===== src/rtl/flt2int_seq.sv =====
// flt2int_seq: multicycle sequencer that reads an IEEE-754 half-precision value
// from data memory and converts it to a saturated 16-bit two's-complement
// integer, truncating toward zero. It then writes the result back to memory.
//
// Ports
//   Clk        rising-edge clock
//   Reset      asynchronous, active-high reset
//   Start      request; a conversion launches once Start is seen high, then low
//   Done       high while the result is valid; held until the next accepted Start
//   mem_addr   data-memory address (read data returns combinationally)
//   mem_rdata  data-memory read data
//   mem_wr_en  data-memory write enable (memory writes on the rising Clk edge)
//   mem_wdata  data-memory write data
//
// Mantissa alignment uses a one-bit-per-cycle shifter, so latency is
// 6+n edges, where n is the shift distance chosen in DECODE.
module flt2int_seq #(
  parameter int AW       = 8,
  parameter int SRC_ADDR = 4,
  parameter int DST_ADDR = 6
) (
  input  logic          Clk,
  input  logic          Reset,
  input  logic          Start,
  output logic          Done,
  output logic [AW-1:0] mem_addr,
  input  logic [7:0]    mem_rdata,
  output logic          mem_wr_en,
  output logic [7:0]    mem_wdata
);

  typedef enum logic [3:0] {
    IDLE, ARMED, RD_LO, RD_HI, DECODE, SHIFT, WR_LO, WR_HI, DONE
  } state_t;

  state_t      state, nxt;
  logic [7:0]  lo_byte, hi_byte;
  logic [15:0] mag;
  logic [3:0]  cnt;
  logic        dir_left, sat, sgn;

  // Decode of the latched operand
  logic [15:0] f;
  logic [4:0]  e;
  logic [10:0] m;
  logic [3:0]  dec_n;
  logic        dec_left;
  logic [15:0] result;

  assign f = {hi_byte, lo_byte};
  assign e = f[14:10];
  assign m = {|e, f[9:0]};

  always_comb begin
    dec_n    = '0;
    dec_left = 1'b0;
    if (e == 5'd0 || e >= 5'd30) begin
      dec_n = '0;
    end else if (e >= 5'd25) begin
      dec_left = 1'b1;
      dec_n    = 4'(e - 5'd25);
    end else if (e <= 5'd13) begin
      // 11-bit mantissa is fully gone after 12 right shifts; cap the distance
      dec_n = 4'd12;
    end else begin
      dec_n = 4'(5'd25 - e);
    end
  end

  // Negating a zero magnitude gives 0, so -0.0 naturally maps to 0x0000
  always_comb begin
    if (sat)      result = sgn ? 16'h8000 : 16'h7FFF;
    else if (sgn) result = 16'(-mag);
    else          result = mag;
  end

  // State register
  always_ff @(posedge Clk or posedge Reset) begin
    if (Reset) state <= IDLE;
    else       state <= nxt;
  end

  // Next-state logic
  always_comb begin
    nxt = state;
    case (state)
      IDLE, DONE: if (Start) nxt = ARMED;
      ARMED:      if (!Start) nxt = RD_LO;
      RD_LO:      nxt = RD_HI;
      RD_HI:      nxt = DECODE;
      DECODE:     nxt = (dec_n == 4'd0) ? WR_LO : SHIFT;
      // The last shift happens on the edge that leaves SHIFT
      SHIFT:      if (cnt == 4'd1) nxt = WR_LO;
      WR_LO:      nxt = WR_HI;
      WR_HI:      nxt = DONE;
      default:    nxt = IDLE;
    endcase
  end

  // Memory-side outputs
  always_comb begin
    mem_addr  = '0;
    mem_wr_en = 1'b0;
    mem_wdata = '0;
    case (state)
      RD_LO: mem_addr = AW'(SRC_ADDR);
      RD_HI: mem_addr = AW'(SRC_ADDR + 1);
      WR_LO: begin
        mem_addr  = AW'(DST_ADDR);
        mem_wr_en = 1'b1;
        mem_wdata = result[7:0];
      end
      WR_HI: begin
        mem_addr  = AW'(DST_ADDR + 1);
        mem_wr_en = 1'b1;
        mem_wdata = result[15:8];
      end
      default: ;
    endcase
  end

  // Done is registered and therefore lags entry into DONE by one edge
  always_ff @(posedge Clk or posedge Reset) begin
    if (Reset)                                      Done <= 1'b0;
    else if ((state == IDLE || state == DONE) && Start) Done <= 1'b0;
    else if (state == DONE)                         Done <= 1'b1;
  end

  // Datapath: operand capture, decode and the serial shifter
  always_ff @(posedge Clk or posedge Reset) begin
    if (Reset) begin
      lo_byte  <= '0;
      hi_byte  <= '0;
      mag      <= '0;
      cnt      <= '0;
      dir_left <= 1'b0;
      sat      <= 1'b0;
      sgn      <= 1'b0;
    end else begin
      case (state)
        RD_LO: lo_byte <= mem_rdata;
        RD_HI: hi_byte <= mem_rdata;
        DECODE: begin
          mag      <= (e == 5'd0) ? 16'd0 : {5'd0, m};
          cnt      <= dec_n;
          dir_left <= dec_left;
          sat      <= (e >= 5'd30);
          sgn      <= f[15];
        end
        SHIFT: begin
          mag <= dir_left ? (mag << 1) : (mag >> 1);
          cnt <= cnt - 4'd1;
        end
        default: ;
      endcase
    end
  end

endmodule

===== config.mk =====
export PLATFORM = ihp-sg13g2
export DESIGN_NAME = flt2int_seq
export DESIGN_NICKNAME = d
export VERILOG_FILES = /design/src/rtl/flt2int_seq.sv
export SDC_FILE = /design/constraint.sdc
export NUM_CORES = 1
export LEC_CHECK = 0
export BUFFER_PORTS_ARGS = -buffer_cell sg13g2_buf_4
export CORE_ASPECT_RATIO = 0.7
export CORE_MARGIN = 30
export CORE_UTILIZATION = 54
export DETAILED_ROUTE_END_ITERATION = 8
export GPL_ROUTABILITY_DRIVEN = 0
export PLACE_DENSITY_LB_ADDON = 0.05
export SLEW_MARGIN = 20
export SYNTH_ARGS = -nofsm -noshare
export SYNTH_HDL_FRONTEND = slang
export SYNTH_SLANG_ARGS = --single-unit

===== constraint.sdc =====
create_clock -name Clk -period 1.2 [get_ports Clk]
set_input_delay 0.24 -clock Clk [delete_from_list [all_inputs] [get_ports Clk]]
set_output_delay 0.24 -clock Clk [all_outputs]
set_load 0.1 [all_outputs]

* Word level (Yosys, flattened, before mapping)
Cells that the tools add are included.
** Word-level totals
- Flip-flop bits (word level) :: 44
- Input port bits :: 11
- Logic and storage cells :: 62
** Operators by class
- Add/sub/neg operators :: 4
- Magnitude comparators :: 3
- Eq/ne operators :: 12
- Mux-type cells :: 22
- Reductions and logical operators :: 12
** Operators by type and width (count)
- $mux 16 :: 4
- $pmux 16 s2 :: 1
- $pmux 4 s8 :: 1
- $mux 4 :: 6
- $eq 4x3->1 const B :: 4
- $neg 16->16 :: 1
- $pmux 8 s2 :: 1
- $pmux 3 s4 :: 1
- $mux 11 :: 1
- $ge 5x5->1 const B :: 2
- $eq 4x1->1 const B :: 2
- $eq 4x2->1 const B :: 2
- $logic_not 4->1 :: 2
- $pmux 4 s2 :: 1
- $ne 2x2->1 const B :: 3
- $le 5x4->1 const B :: 1
- $logic_not 5->1 :: 1
- $mux 1 :: 5
- $reduce_or 5->1 :: 1
- $eq 4x4->1 const B :: 1
- $reduce_bool 2->1 :: 2
- $reduce_or 2->1 :: 2
- $sub 4x1->4 const B :: 1
- $sub 4x4->4 const A :: 1
- 5 further kinds :: 6

* Depth between registers and ports, before layout
Gate-level depths: netlist of run 1.
- Depth after elaboration :: 7
- Mapped depth :: 7
- Depth with buffers taken out :: 6

* Worst setup path before layout of run 1
No wires, ideal clock.
- Path type :: reg2out
- From :: register state[1]
- To :: output mem_wdata[1]
- Arrival :: 1994 ps
- Path slack :: -1034 ps
- Cell stages (with the launch flop) :: 7
- Path buffers :: 0
- Path through :: dfrbpq_1 inv_1 nor2_1 nand2_1 inv_1 o21ai_1 nand3_1
** Between the ends
- Cells in the longest elaborated chain, start to end :: 2
** RTL lines
- from (decl) :: RTL line 36 : state_t state, nxt;
- from (signal assigned) :: RTL line 80 : else state <= nxt;
- $eq 4x3->1 :: RTL line 105 : case (state)
- $pmux 8 s2 (*) :: RTL line 105
- to (decl) :: RTL line 29 : output logic [7:0] mem_wdata
Every way passes the cells marked *; elsewhere a longest branch is shown, timed or not.

* Worst setup path in the final report of run 1
- From :: register sat
- To :: output mem_wdata[7]
** Between the ends
- Cells in the longest elaborated chain, start to end :: 2
** RTL lines
- from (decl) :: RTL line 40 : logic dir_left, sat, sgn;
- from (signal assigned) :: RTL line 147 : sat <= (e >= 5'd30);
- $mux 16 :: RTL line 72 : if (sat) result = sgn ? 16'h8000 : 16'h7FFF;
- $pmux 8 s2 :: RTL line 105
No other way between the ends.

==> impl_metrics.yaml, run 1 <==
outcome:
  outcome: "finished with violations"
  violations: "negative setup slack"
placement:
  dp_slack_ps: -258
  place_area_um2: 6190
  io_buffers: 23
  dp_hpwl_mm: 8.87
  dp.cells: 449
worst_setup_path:
  endpoint_kind: "primary output"
  cp.arrival_ps: 1410
  reg2reg_from: "state[3]"
  reg2reg_depth: 8
  r2r-end: "cnt[1]"
  path_class: "reg -> out"
  worstPathMaxFanout: 3
  start_kind: "flop"
  r2r_slack_ps: 100
  cp-startpoint: "sat"
  cp.required_ps: 960
routing:
  post-route-drc-count: 0
  totalWireLength_mm: 11.5
  first_iter_violations: 188
  wl_per_cell_um: 24.4
  dr.pass1.iters: 4
  viasPerCell: 6.00
  final_antenna_net_count: 0
  vias: 2820
hold_path:
  min_path_cells: 2
  hp-start: "Start"
  holdPathEnd: "Done"
  hp-class: "in -> reg"
cts:
  clk_pin_slew_ps: 50
  ctsRootBufferMaster: "buf_4"
  cts.htree.levels: 3
  numCtsBuffers: 9
  cts_buffer_depth: 2
  insertion_delay_ps: 230
  cts.sinks: 44
  cts_tree: "done"
floorplan:
  start_util_pct: 54.7
  rows: 22
  num_tap_cells: 0
  core_um2: 9900
  die_area_um2: 25800
  die_w_um: 180
  pin_count: 29
  die_y_um: 144
sta:
  max_clock_freq_ghz: 0.606
  rsz0062_at_grt: "yes"
  timing.final.crit_share_pct: 138
  min_period_ps: 1650
  fin_skew_ps: 7.01
  setup_ws_ps: -451
  drv_fanout: 0
  finalSetupViolations: 8
  hold_viol: 0
  relSlewSlack_pct: 90.7
  slew_viol_final: 0
  worst_pin_slew_ps: 234
grt:
  track_usage_pct: 6.02
  grt_pass1_vias: 2877
  gr-total-overflow: 0
  grt_max_degree: 9
  grt_first_pass_wirelength_mm: 17.8
  antenna_found_initial: 0
logic_synthesis:
  synth.avg_cell_area_um2: 14.6
  yosys-top-cells-area: "dfrbpq_1 40%, mux2_1 10%, o21ai_1 8.5%"
  syn_inst: 371
  synth_top_cell_area_share_pct: 39.8
  yosys_warnings: 1
  synth_area_um2: 5420
  ys_ff_latch: 44
  ys_seq_area_share_pct: 39.8
  yosysTopAreaCell: "dfrbpq_1"
  ys_types: 34
layout:
  layout-drive-gt1-share_pct: 19.8
  fin_cells: 470
  syn2layout_area_growth_pct: 22.3
  fill_cells: 512
  nNetsFinal: 476
  seq_area_um2: 2170
  num_antenna_cells: 0
  multiInputGateArea_um2: 2870
  fin_area_um2: 6630
job:
  maxCapViolations: 0
pwr:
  power.density_nw_per_um2: 1280
  p_leak_nw: 247
  vdd_drop_max_v: 0.0318
==> cell usage in the layout (no fill, tap or decap), drive strengths merged, types with 4 or more instances in the layout <==
cell | netlist | routed
buf | 35 | 126
nor2 | 39 | 39
mux2 | 31 | 31
or2 | 7 | 7
nor4 | 4 | 4
a22oi | 15 | 15
xnor2 | 7 | 7
nor3 | 11 | 11
a221oi | 4 | 4
nand2b | 11 | 11
o21ai | 51 | 51
inv | 15 | 19
dfrbpq | 44 | 44
tielo | 1 | 5
nand3 | 17 | 17
nor2b | 12 | 12
a21oi | 18 | 18
nand2 | 35 | 35
==> flip-flops by register name (all words and copies together) (netlist names) <==
register and cells:
state 4, Done 1, sat 1, sgn 1, lo_byte 8, hi_byte 8, cnt 4, dir_left 1
mag 16
==> worst max-delay path, stage by stage, from the launching register on <==
cell,delay (ps)
dfrbpq_1,190
nor3_1,160
nand4_1,160
buf_4,120
nor4_2,120
mux2_1,200
o21ai_1,70
buf_8,150
==> metrics by stage <==
stage / hold WS, ps / utilization [%] / TNS [ps] / power, mW
3_5_place_dp: 287 / 62.5 / -1780 / 7.46
5_1_grt: 157 / 66.9 / -3970 / 8.97
2_1_floorplan: 290 / - / -5670 / 6.32
4_1_cts: 165 / 65.9 / -3160 / 8.34
6_report: 173 / 66.9 / -3090 / 8.50
3_3_place_gp: 279 / 62.5 / -1440 / 7.37
==> metal layers <==
| metal | track usage [%] | routed length (µm) |
|---|---|---|
| Metal2 | 14.2 | 6000 |
| Metal3 | 10.3 | 5280 |
| Metal4 | 0 | 194 |
| Metal5 | 0 | 2 |
==> cells by family after synthesis <==
| kind of cell | Yosys count | share of synthesized area [%] |
|---|---|---|
| and+or+nand+nor | 147 | 23.7 |
| AOI/OAI and AO/OA | 90 | 16.1 |
| buffers and inverters | 50 | 7.71 |
| DFF | 44 | 39.8 |
| muxes | 31 | 10.4 |
| xor gates and xnor gates | 8 | 2.14 |
| other | 1 | 0.134 |
==> area by class of cell <==
cell class	count	share of cell area (%)
clock buffers	12	2.30
clock inverters	4	0.329
inverters	15	1.45
multi-input cells	276	43.4
flip-flops and latches	44	32.7
tie cells	5	0.548
repair buffers	114	19.3
==> worst max-delay path by stage <==
stage / slack (ps) / to
3_3_place_gp: -190 / mem_wdata[2]
5_1_grt: -560 / mem_wdata[7]
4_1_cts: -420 / mem_wdata[3]
6_report: -450 / mem_wdata[7]
2_1_floorplan: -620 / mem_wdata[5]
3_5_place_dp: -260 / mem_wdata[3]
==> cell usage after synthesis (all sizes together) <==
master	count
nor4	4
o21ai	51
a221oi	4
nand3	17
xor2	1
nand2b	11
a22oi	15
or3	2
and2	2
or4	1
nand3b	1
nor2	39
nand2	35
nand4	3
tielo	1
nor3	11
nor2b	12
buf	35
and4	1
xnor2	7
a21oi	18
inv	15
mux2	31
a21o	2
dfrbpq	44
or2	7
and3	1
==> report_power, final <==
group | switching (mW) | internal, mW | total (mW)
Clock | 0.345 | 0.314 | 0.658
Combinational | 2.67 | 2.06 | 4.73
Sequential | 0.244 | 2.87 | 3.11
Total | 3.26 | 5.24 | 8.50
==> timing repair <==
action,CTS,global route
setup endpoints to repair,18,13
hold buffers,0,0
setup buffers,3,2
gates cloned,0,0
endpoints found under the hold margin,0,0
gates resized for setup,26,14
pin swaps,14,10
Power figures use the tool's default switching activity.
==> inputs of run 2 (changes only) <==
Settings changed: GPL_TIMING_DRIVEN set to 0.
==> run 2 against run 1 <==
  * The run still ends with negative setup slack unresolved
  * Count of clock-buffer cells in the layout unchanged
  * Maximum frequency fell by 2.0%
  * Hold slack got worse by 3.3 ps
  * Cell area increased by 6.5%
  * Flip-flop and latch count did not move
  * Combinational power rose by 13%
  * First-iteration DRC count rose by 28%
  * Via count is 10% higher
  * Total power is 9.1% higher
  * Register-to-register slack got worse by 80 ps
  * Critical path type unchanged
  * Largest power group unchanged
==> impl_metrics.yaml, run 2 (synthesized netlist as in run 1, its figures left out) <==
sta:
  hold_viol: 0
  timing.final.crit_share_pct: 140
  slew_viol_final: 0
  worst_pin_slew_ps: 237
  setup_ws_ps: -484
  max_clock_freq_ghz: 0.594
  drv_fanout: 0
  fin_skew_ps: 9.82
  relSlewSlack_pct: 90.5
  finalSetupViolations: 8
  rsz0062_at_grt: "yes"
  min_period_ps: 1680
worst_setup_path:
  slowest_stage: "dfrbpq_2"
  path_class: "reg -> out"
  cp.arrival_ps: 1440
  start_kind: "flop"
  endpoint_kind: "primary output"
  critical_path.cell_chain: "nor3_1 > nand4_1 > buf_1 > nor4_2 > mux2_1 > o21ai_1 > buf_8"
  cp.required_ps: 960
  slowest_delay_ps: 240
  worstPathMaxFanout: 8
placement:
  io_buffers: 23
  dp.cells: 431
  dp_hpwl_mm: 9.36
routing:
  dr.pass1.iters: 5
  wl_metal3_mm: 5.89
  final_antenna_net_count: 0
  totalWireLength_mm: 13.1
  viasPerCell: 6.44
  wl_per_cell_um: 27.1
  first_iter_violations: 241
  vias: 3115
  metal2_length_mm: 6.34
  metal4_wirelength_um: 792
  post-route-drc-count: 0
  top_layer: "Metal5"
layout:
  nNetsFinal: 490
  fin_cells: 484
  mostFrequentLayoutCells: "57 x buf_1, 51 x o21ai_1, 38 x nor2_1"
  layout-drive-gt1-share_pct: 24.8
  top_regs: "mag x16, hi_byte x8, lo_byte x8"
  largest_register_ff_count: 16
  syn2layout_area_growth_pct: 30.3
  top_register: "mag"
  num_antenna_cells: 0
  final_common_cell: "buf_1"
  fin_util_pct: 71.3
pwr:
  p_leak_nw: 235
  comb_power_share_pct: 57.5
  seqPwrFrac_pct: 35.2
  p_switching_mw: 3.54
  p_int_mw: 5.73
  switching_share_pct: 38.1
  total_power_mw: 9.27
  power.density_nw_per_um2: 1310
  power.share.clock_pct: 7.3
  vdd_drop_max_v: 0.0272
floorplan:
  rows: 22
  die_y_um: 144
  pin_count: 29
  num_tap_cells: 0
  die_w_um: 180
  start_util_pct: 54.7
  core_um2: 9900
  die_area_um2: 25800
job:
  maxCapViolations: 0
cts:
  numCtsBuffers: 9
  cts.htree.levels: 3
  cts.sinks: 44
  clk_pin_slew_ps: 50
  ctsRootBufferMaster: "buf_4"
  insertion_delay_ps: 230
  cts_tree: "done"
  cts_buffer_depth: 2
grt:
  grt_pass1_vias: 2971
  track_usage_pct: 6.56
  gr-total-overflow: 0
  grt_first_pass_wirelength_mm: 19.2
  antenna_found_initial: 0
  grt_max_degree: 9
outcome:
  outcome: "finished with violations"
  violations: "negative setup slack"
hold_path:
  hp-class: "in -> reg"
## run 2: final timing paths
check	slack, ps	startpoint	endpoint	depth (start not counted)
hold / removal	170	Start	Done	2
hold reg to reg	290	Done	Done	2
setup / recovery	-480	mag[9]	mem_wdata[7]	7
max in group asynchronous	200	Reset	mag[1]	5
setup reg to reg	20	state[2]	mag[2]	10
min in group asynchronous	400	Reset	state[0]	3
## run 2: area by class of cell
cell class                 instances  area [µm²]
multi-input combinational        276        2890
fill                             467        2840
sequential                        44        2180
timing repair buffer             101        1360
buffer                            27         318
clock buffer                      12         152
inverter                          15        96.2
tie                                5        36.3
clock inverter                     4        21.8
## run 2: layer usage
layer   GRT usage [%]  up-vias
Metal5              0        -
Metal3           11.2      155
Metal2           15.4     1413
Metal1              -     1537
Metal4         0.0889       10
## run 2: what timing repair did
action,in CTS,in global routing
setup endpoints to repair,32,31
setup buffers,28,20
pin swaps,30,18
resized for setup,82,31
cloned,0,0
hold buffers,0,0
## run 2: power groups by stage
stage	clock network, mW	registers, mW	logic [mW]
2_1_floorplan	0	3.14	3.18
5_1_grt	0.731	3.31	5.66
3_5_place_dp	0	3.25	4.19
6_report	0.676	3.26	5.33
3_3_place_gp	0	3.24	3.92
4_1_cts	0.676	3.26	4.88
## run 2: through the flow
step | instance area [µm²] | setup WS [ps] | setup TNS [ps] | hold slack (ps)
after global routing | 7050 | -560 | -4450 | 154
after detailed placement | 6110 | -544 | -7920 | 281
final | 7050 | -484 | -3280 | 169
after CTS | 6810 | -465 | -3240 | 162
after global placement | 5870 | -367 | -2000 | 277
after floorplan | 5530 | -620 | -5670 | 290
## run 2: critical path: cells and delay by family (launching register included)
kind / cells / cell delay, ps
AND/OR/NAND/NOR: 3 / 430
buffers and inverters: 2 / 260
flip-flops: 1 / 240
multiplexers: 1 / 190
AO/OA/AOI/OAI: 1 / 70
==> inputs of run 3 (changes only) <==
Settings changed: PLACE_DENSITY set to 0.78, PLACE_DENSITY_LB_ADDON 0.05 to not set.
==> run 3 against run 2 <==
  * The flow still finishes with violations (negative setup slack)
  * Via count grew 0.67%
  * Combinational power about the same
  * Total power up 0.18%
  * Cell area decreased by 0.26%
  * Hold slack better by 1.4 ps
  * Maximum frequency decreased by 5.0%
  * Non-clock buffer count fell by 12
  * First-iteration DRC count up 17%
  * Sequential share of layout area hardly changed
  * Critical endpoint unchanged
  * Register-to-register slack is essentially flat
==> impl_metrics.yaml, run 3 (synthesized netlist as in run 1, its figures left out) <==
layout:
  seq_area_um2: 2170
  largest_register_ff_count: 16
  fill_cells: 415
  top_regs: "mag x16, hi_byte x8, lo_byte x8"
  top_register: "mag"
  num_antenna_cells: 0
  syn2layout_area_growth_pct: 29.9
  fin_cells: 472
  mostFrequentLayoutCells: "51 x buf_1, 51 x o21ai_1, 38 x nor2_1"
  nNetsFinal: 478
  layout-drive-gt1-share_pct: 22.2
  multiInputGateArea_um2: 2870
sta:
  worst_pin_slew_ps: 254
  relSlewSlack_pct: 89.9
  rsz0062_at_grt: "yes"
  max_clock_freq_ghz: 0.564
  timing.final.crit_share_pct: 148
  finalSetupViolations: 10
  setup_ws_ps: -572
  tns_ps: -3920
  fin_skew_ps: 11.2
  slew_viol_final: 0
  drv_fanout: 0
  min_period_ps: 1770
  hold_viol: 0
outcome:
  violations: "negative setup slack"
  outcome: "finished with violations"
pwr:
  p_leak_nw: 248
  power.density_nw_per_um2: 1320
  total_power_mw: 9.29
  vdd_drop_max_v: 0.0169
routing:
  viasPerCell: 6.64
  vias: 3136
  dr.pass1.iters: 4
  post-route-drc-count: 0
  wl_per_cell_um: 28.4
  first_iter_violations: 282
  totalWireLength_mm: 13.4
  final_antenna_net_count: 0
cts:
  cts_buffer_depth: 2
  clk_pin_slew_ps: 50
  hold_buffers: 0
  numCtsBuffers: 9
  cts.sinks: 44
  cts.htree.levels: 3
  insertion_delay_ps: 240
  ctsRootBufferMaster: "buf_4"
  cts_tree: "done"
worst_setup_path:
  path_class: "reg -> out"
  reg2reg_from: "state[3]"
  cp.arrival_ps: 1530
  cp.required_ps: 960
  start_kind: "flop"
  endpoint_kind: "primary output"
  cp-startpoint: "mag[3]"
  worstPathMaxFanout: 4
grt:
  track_usage_pct: 6.61
  metal4_usage_pct: 0
  top_usage_layer: "Metal2"
  gr-total-overflow: 0
  grt_util_metal2_pct: 15.8
  use_metal3_pct: 11.2
  antenna_found_initial: 0
  grt_first_pass_wirelength_mm: 19.3
  grt_max_degree: 9
  grt_pass1_vias: 2938
floorplan:
  pin_count: 29
  start_util_pct: 54.7
  rows: 22
  num_tap_cells: 0
  die_w_um: 180
  die_y_um: 144
  die_area_um2: 25800
  core_um2: 9900
placement:
  io_buffers: 23
  dp_hpwl_mm: 9.45
  dp_slack_ps: -586
  dp.cells: 431
hold_path:
  hp-start: "Start"
  hp-class: "in -> reg"
job:
  maxCapViolations: 0
## run 3: timing repair
| action | in CTS | in global routing |
|---|---|---|
| gates resized for setup | 61 | 42 |
| cloned | 0 | 0 |
| pin swaps | 20 | 18 |
| setup buffers | 24 | 12 |
| endpoints found under the setup margin | 32 | 30 |
## run 3: layout make-up
type                            instances  share of cell area (%)
Buffer                                 26                    4.28
Timing Repair Buffer                   90                    19.6
Tie cell                                5                   0.516
Multi-Input combinational cell        276                    40.8
Sequential cell                        44                    30.9
Inverter                               15                    1.47
Clock inverter                          4                   0.309
Clock buffer                           12                    2.17
## run 3: final timing paths
path                       slack [ps]           end  cells past startpoint
setup / recovery                 -570  mem_wdata[7]                      7
min in group asynchronous         390           sgn                      3
hold / removal                    170          Done                      2
setup reg to reg                   20        mag[8]                      9
max in group asynchronous         180    lo_byte[1]                      5
hold reg to reg                   290          Done                      2
## run 3: worst max-delay path, stage by stage, from the launching register on
cell      delay, ps
dfrbpq_2        200
buf_8            80
nor4_2          160
nand4_1         230
nor4_2          200
mux2_1          210
o21ai_1          80
buf_8           160
## run 3: metal layers
layer / vias to the layer above / share of wire (%) / routed length [µm]
Metal5: - / 0.46 / 62
Metal4: 6 / 8.8 / 1180
Metal3: 200 / 43 / 5740
Metal2: 1423 / 48 / 6420
Metal1: 1507 / - / -
## run 3: per-stage QoR
step	utilization, %	cell area [µm²]	hold WS [ps]
4_1_cts	67.2	6650	162
5_1_grt	71.1	7040	158
2_1_floorplan	-	5530	290
6_report	71.1	7040	171
3_3_place_gp	59.3	5870	276
3_5_place_dp	61.7	6110	284
## run 3: power by group
part | switching (mW) | internal, mW
registers | 0.434 | 2.88
clock network | 0.357 | 0.314
logic | 2.76 | 2.54
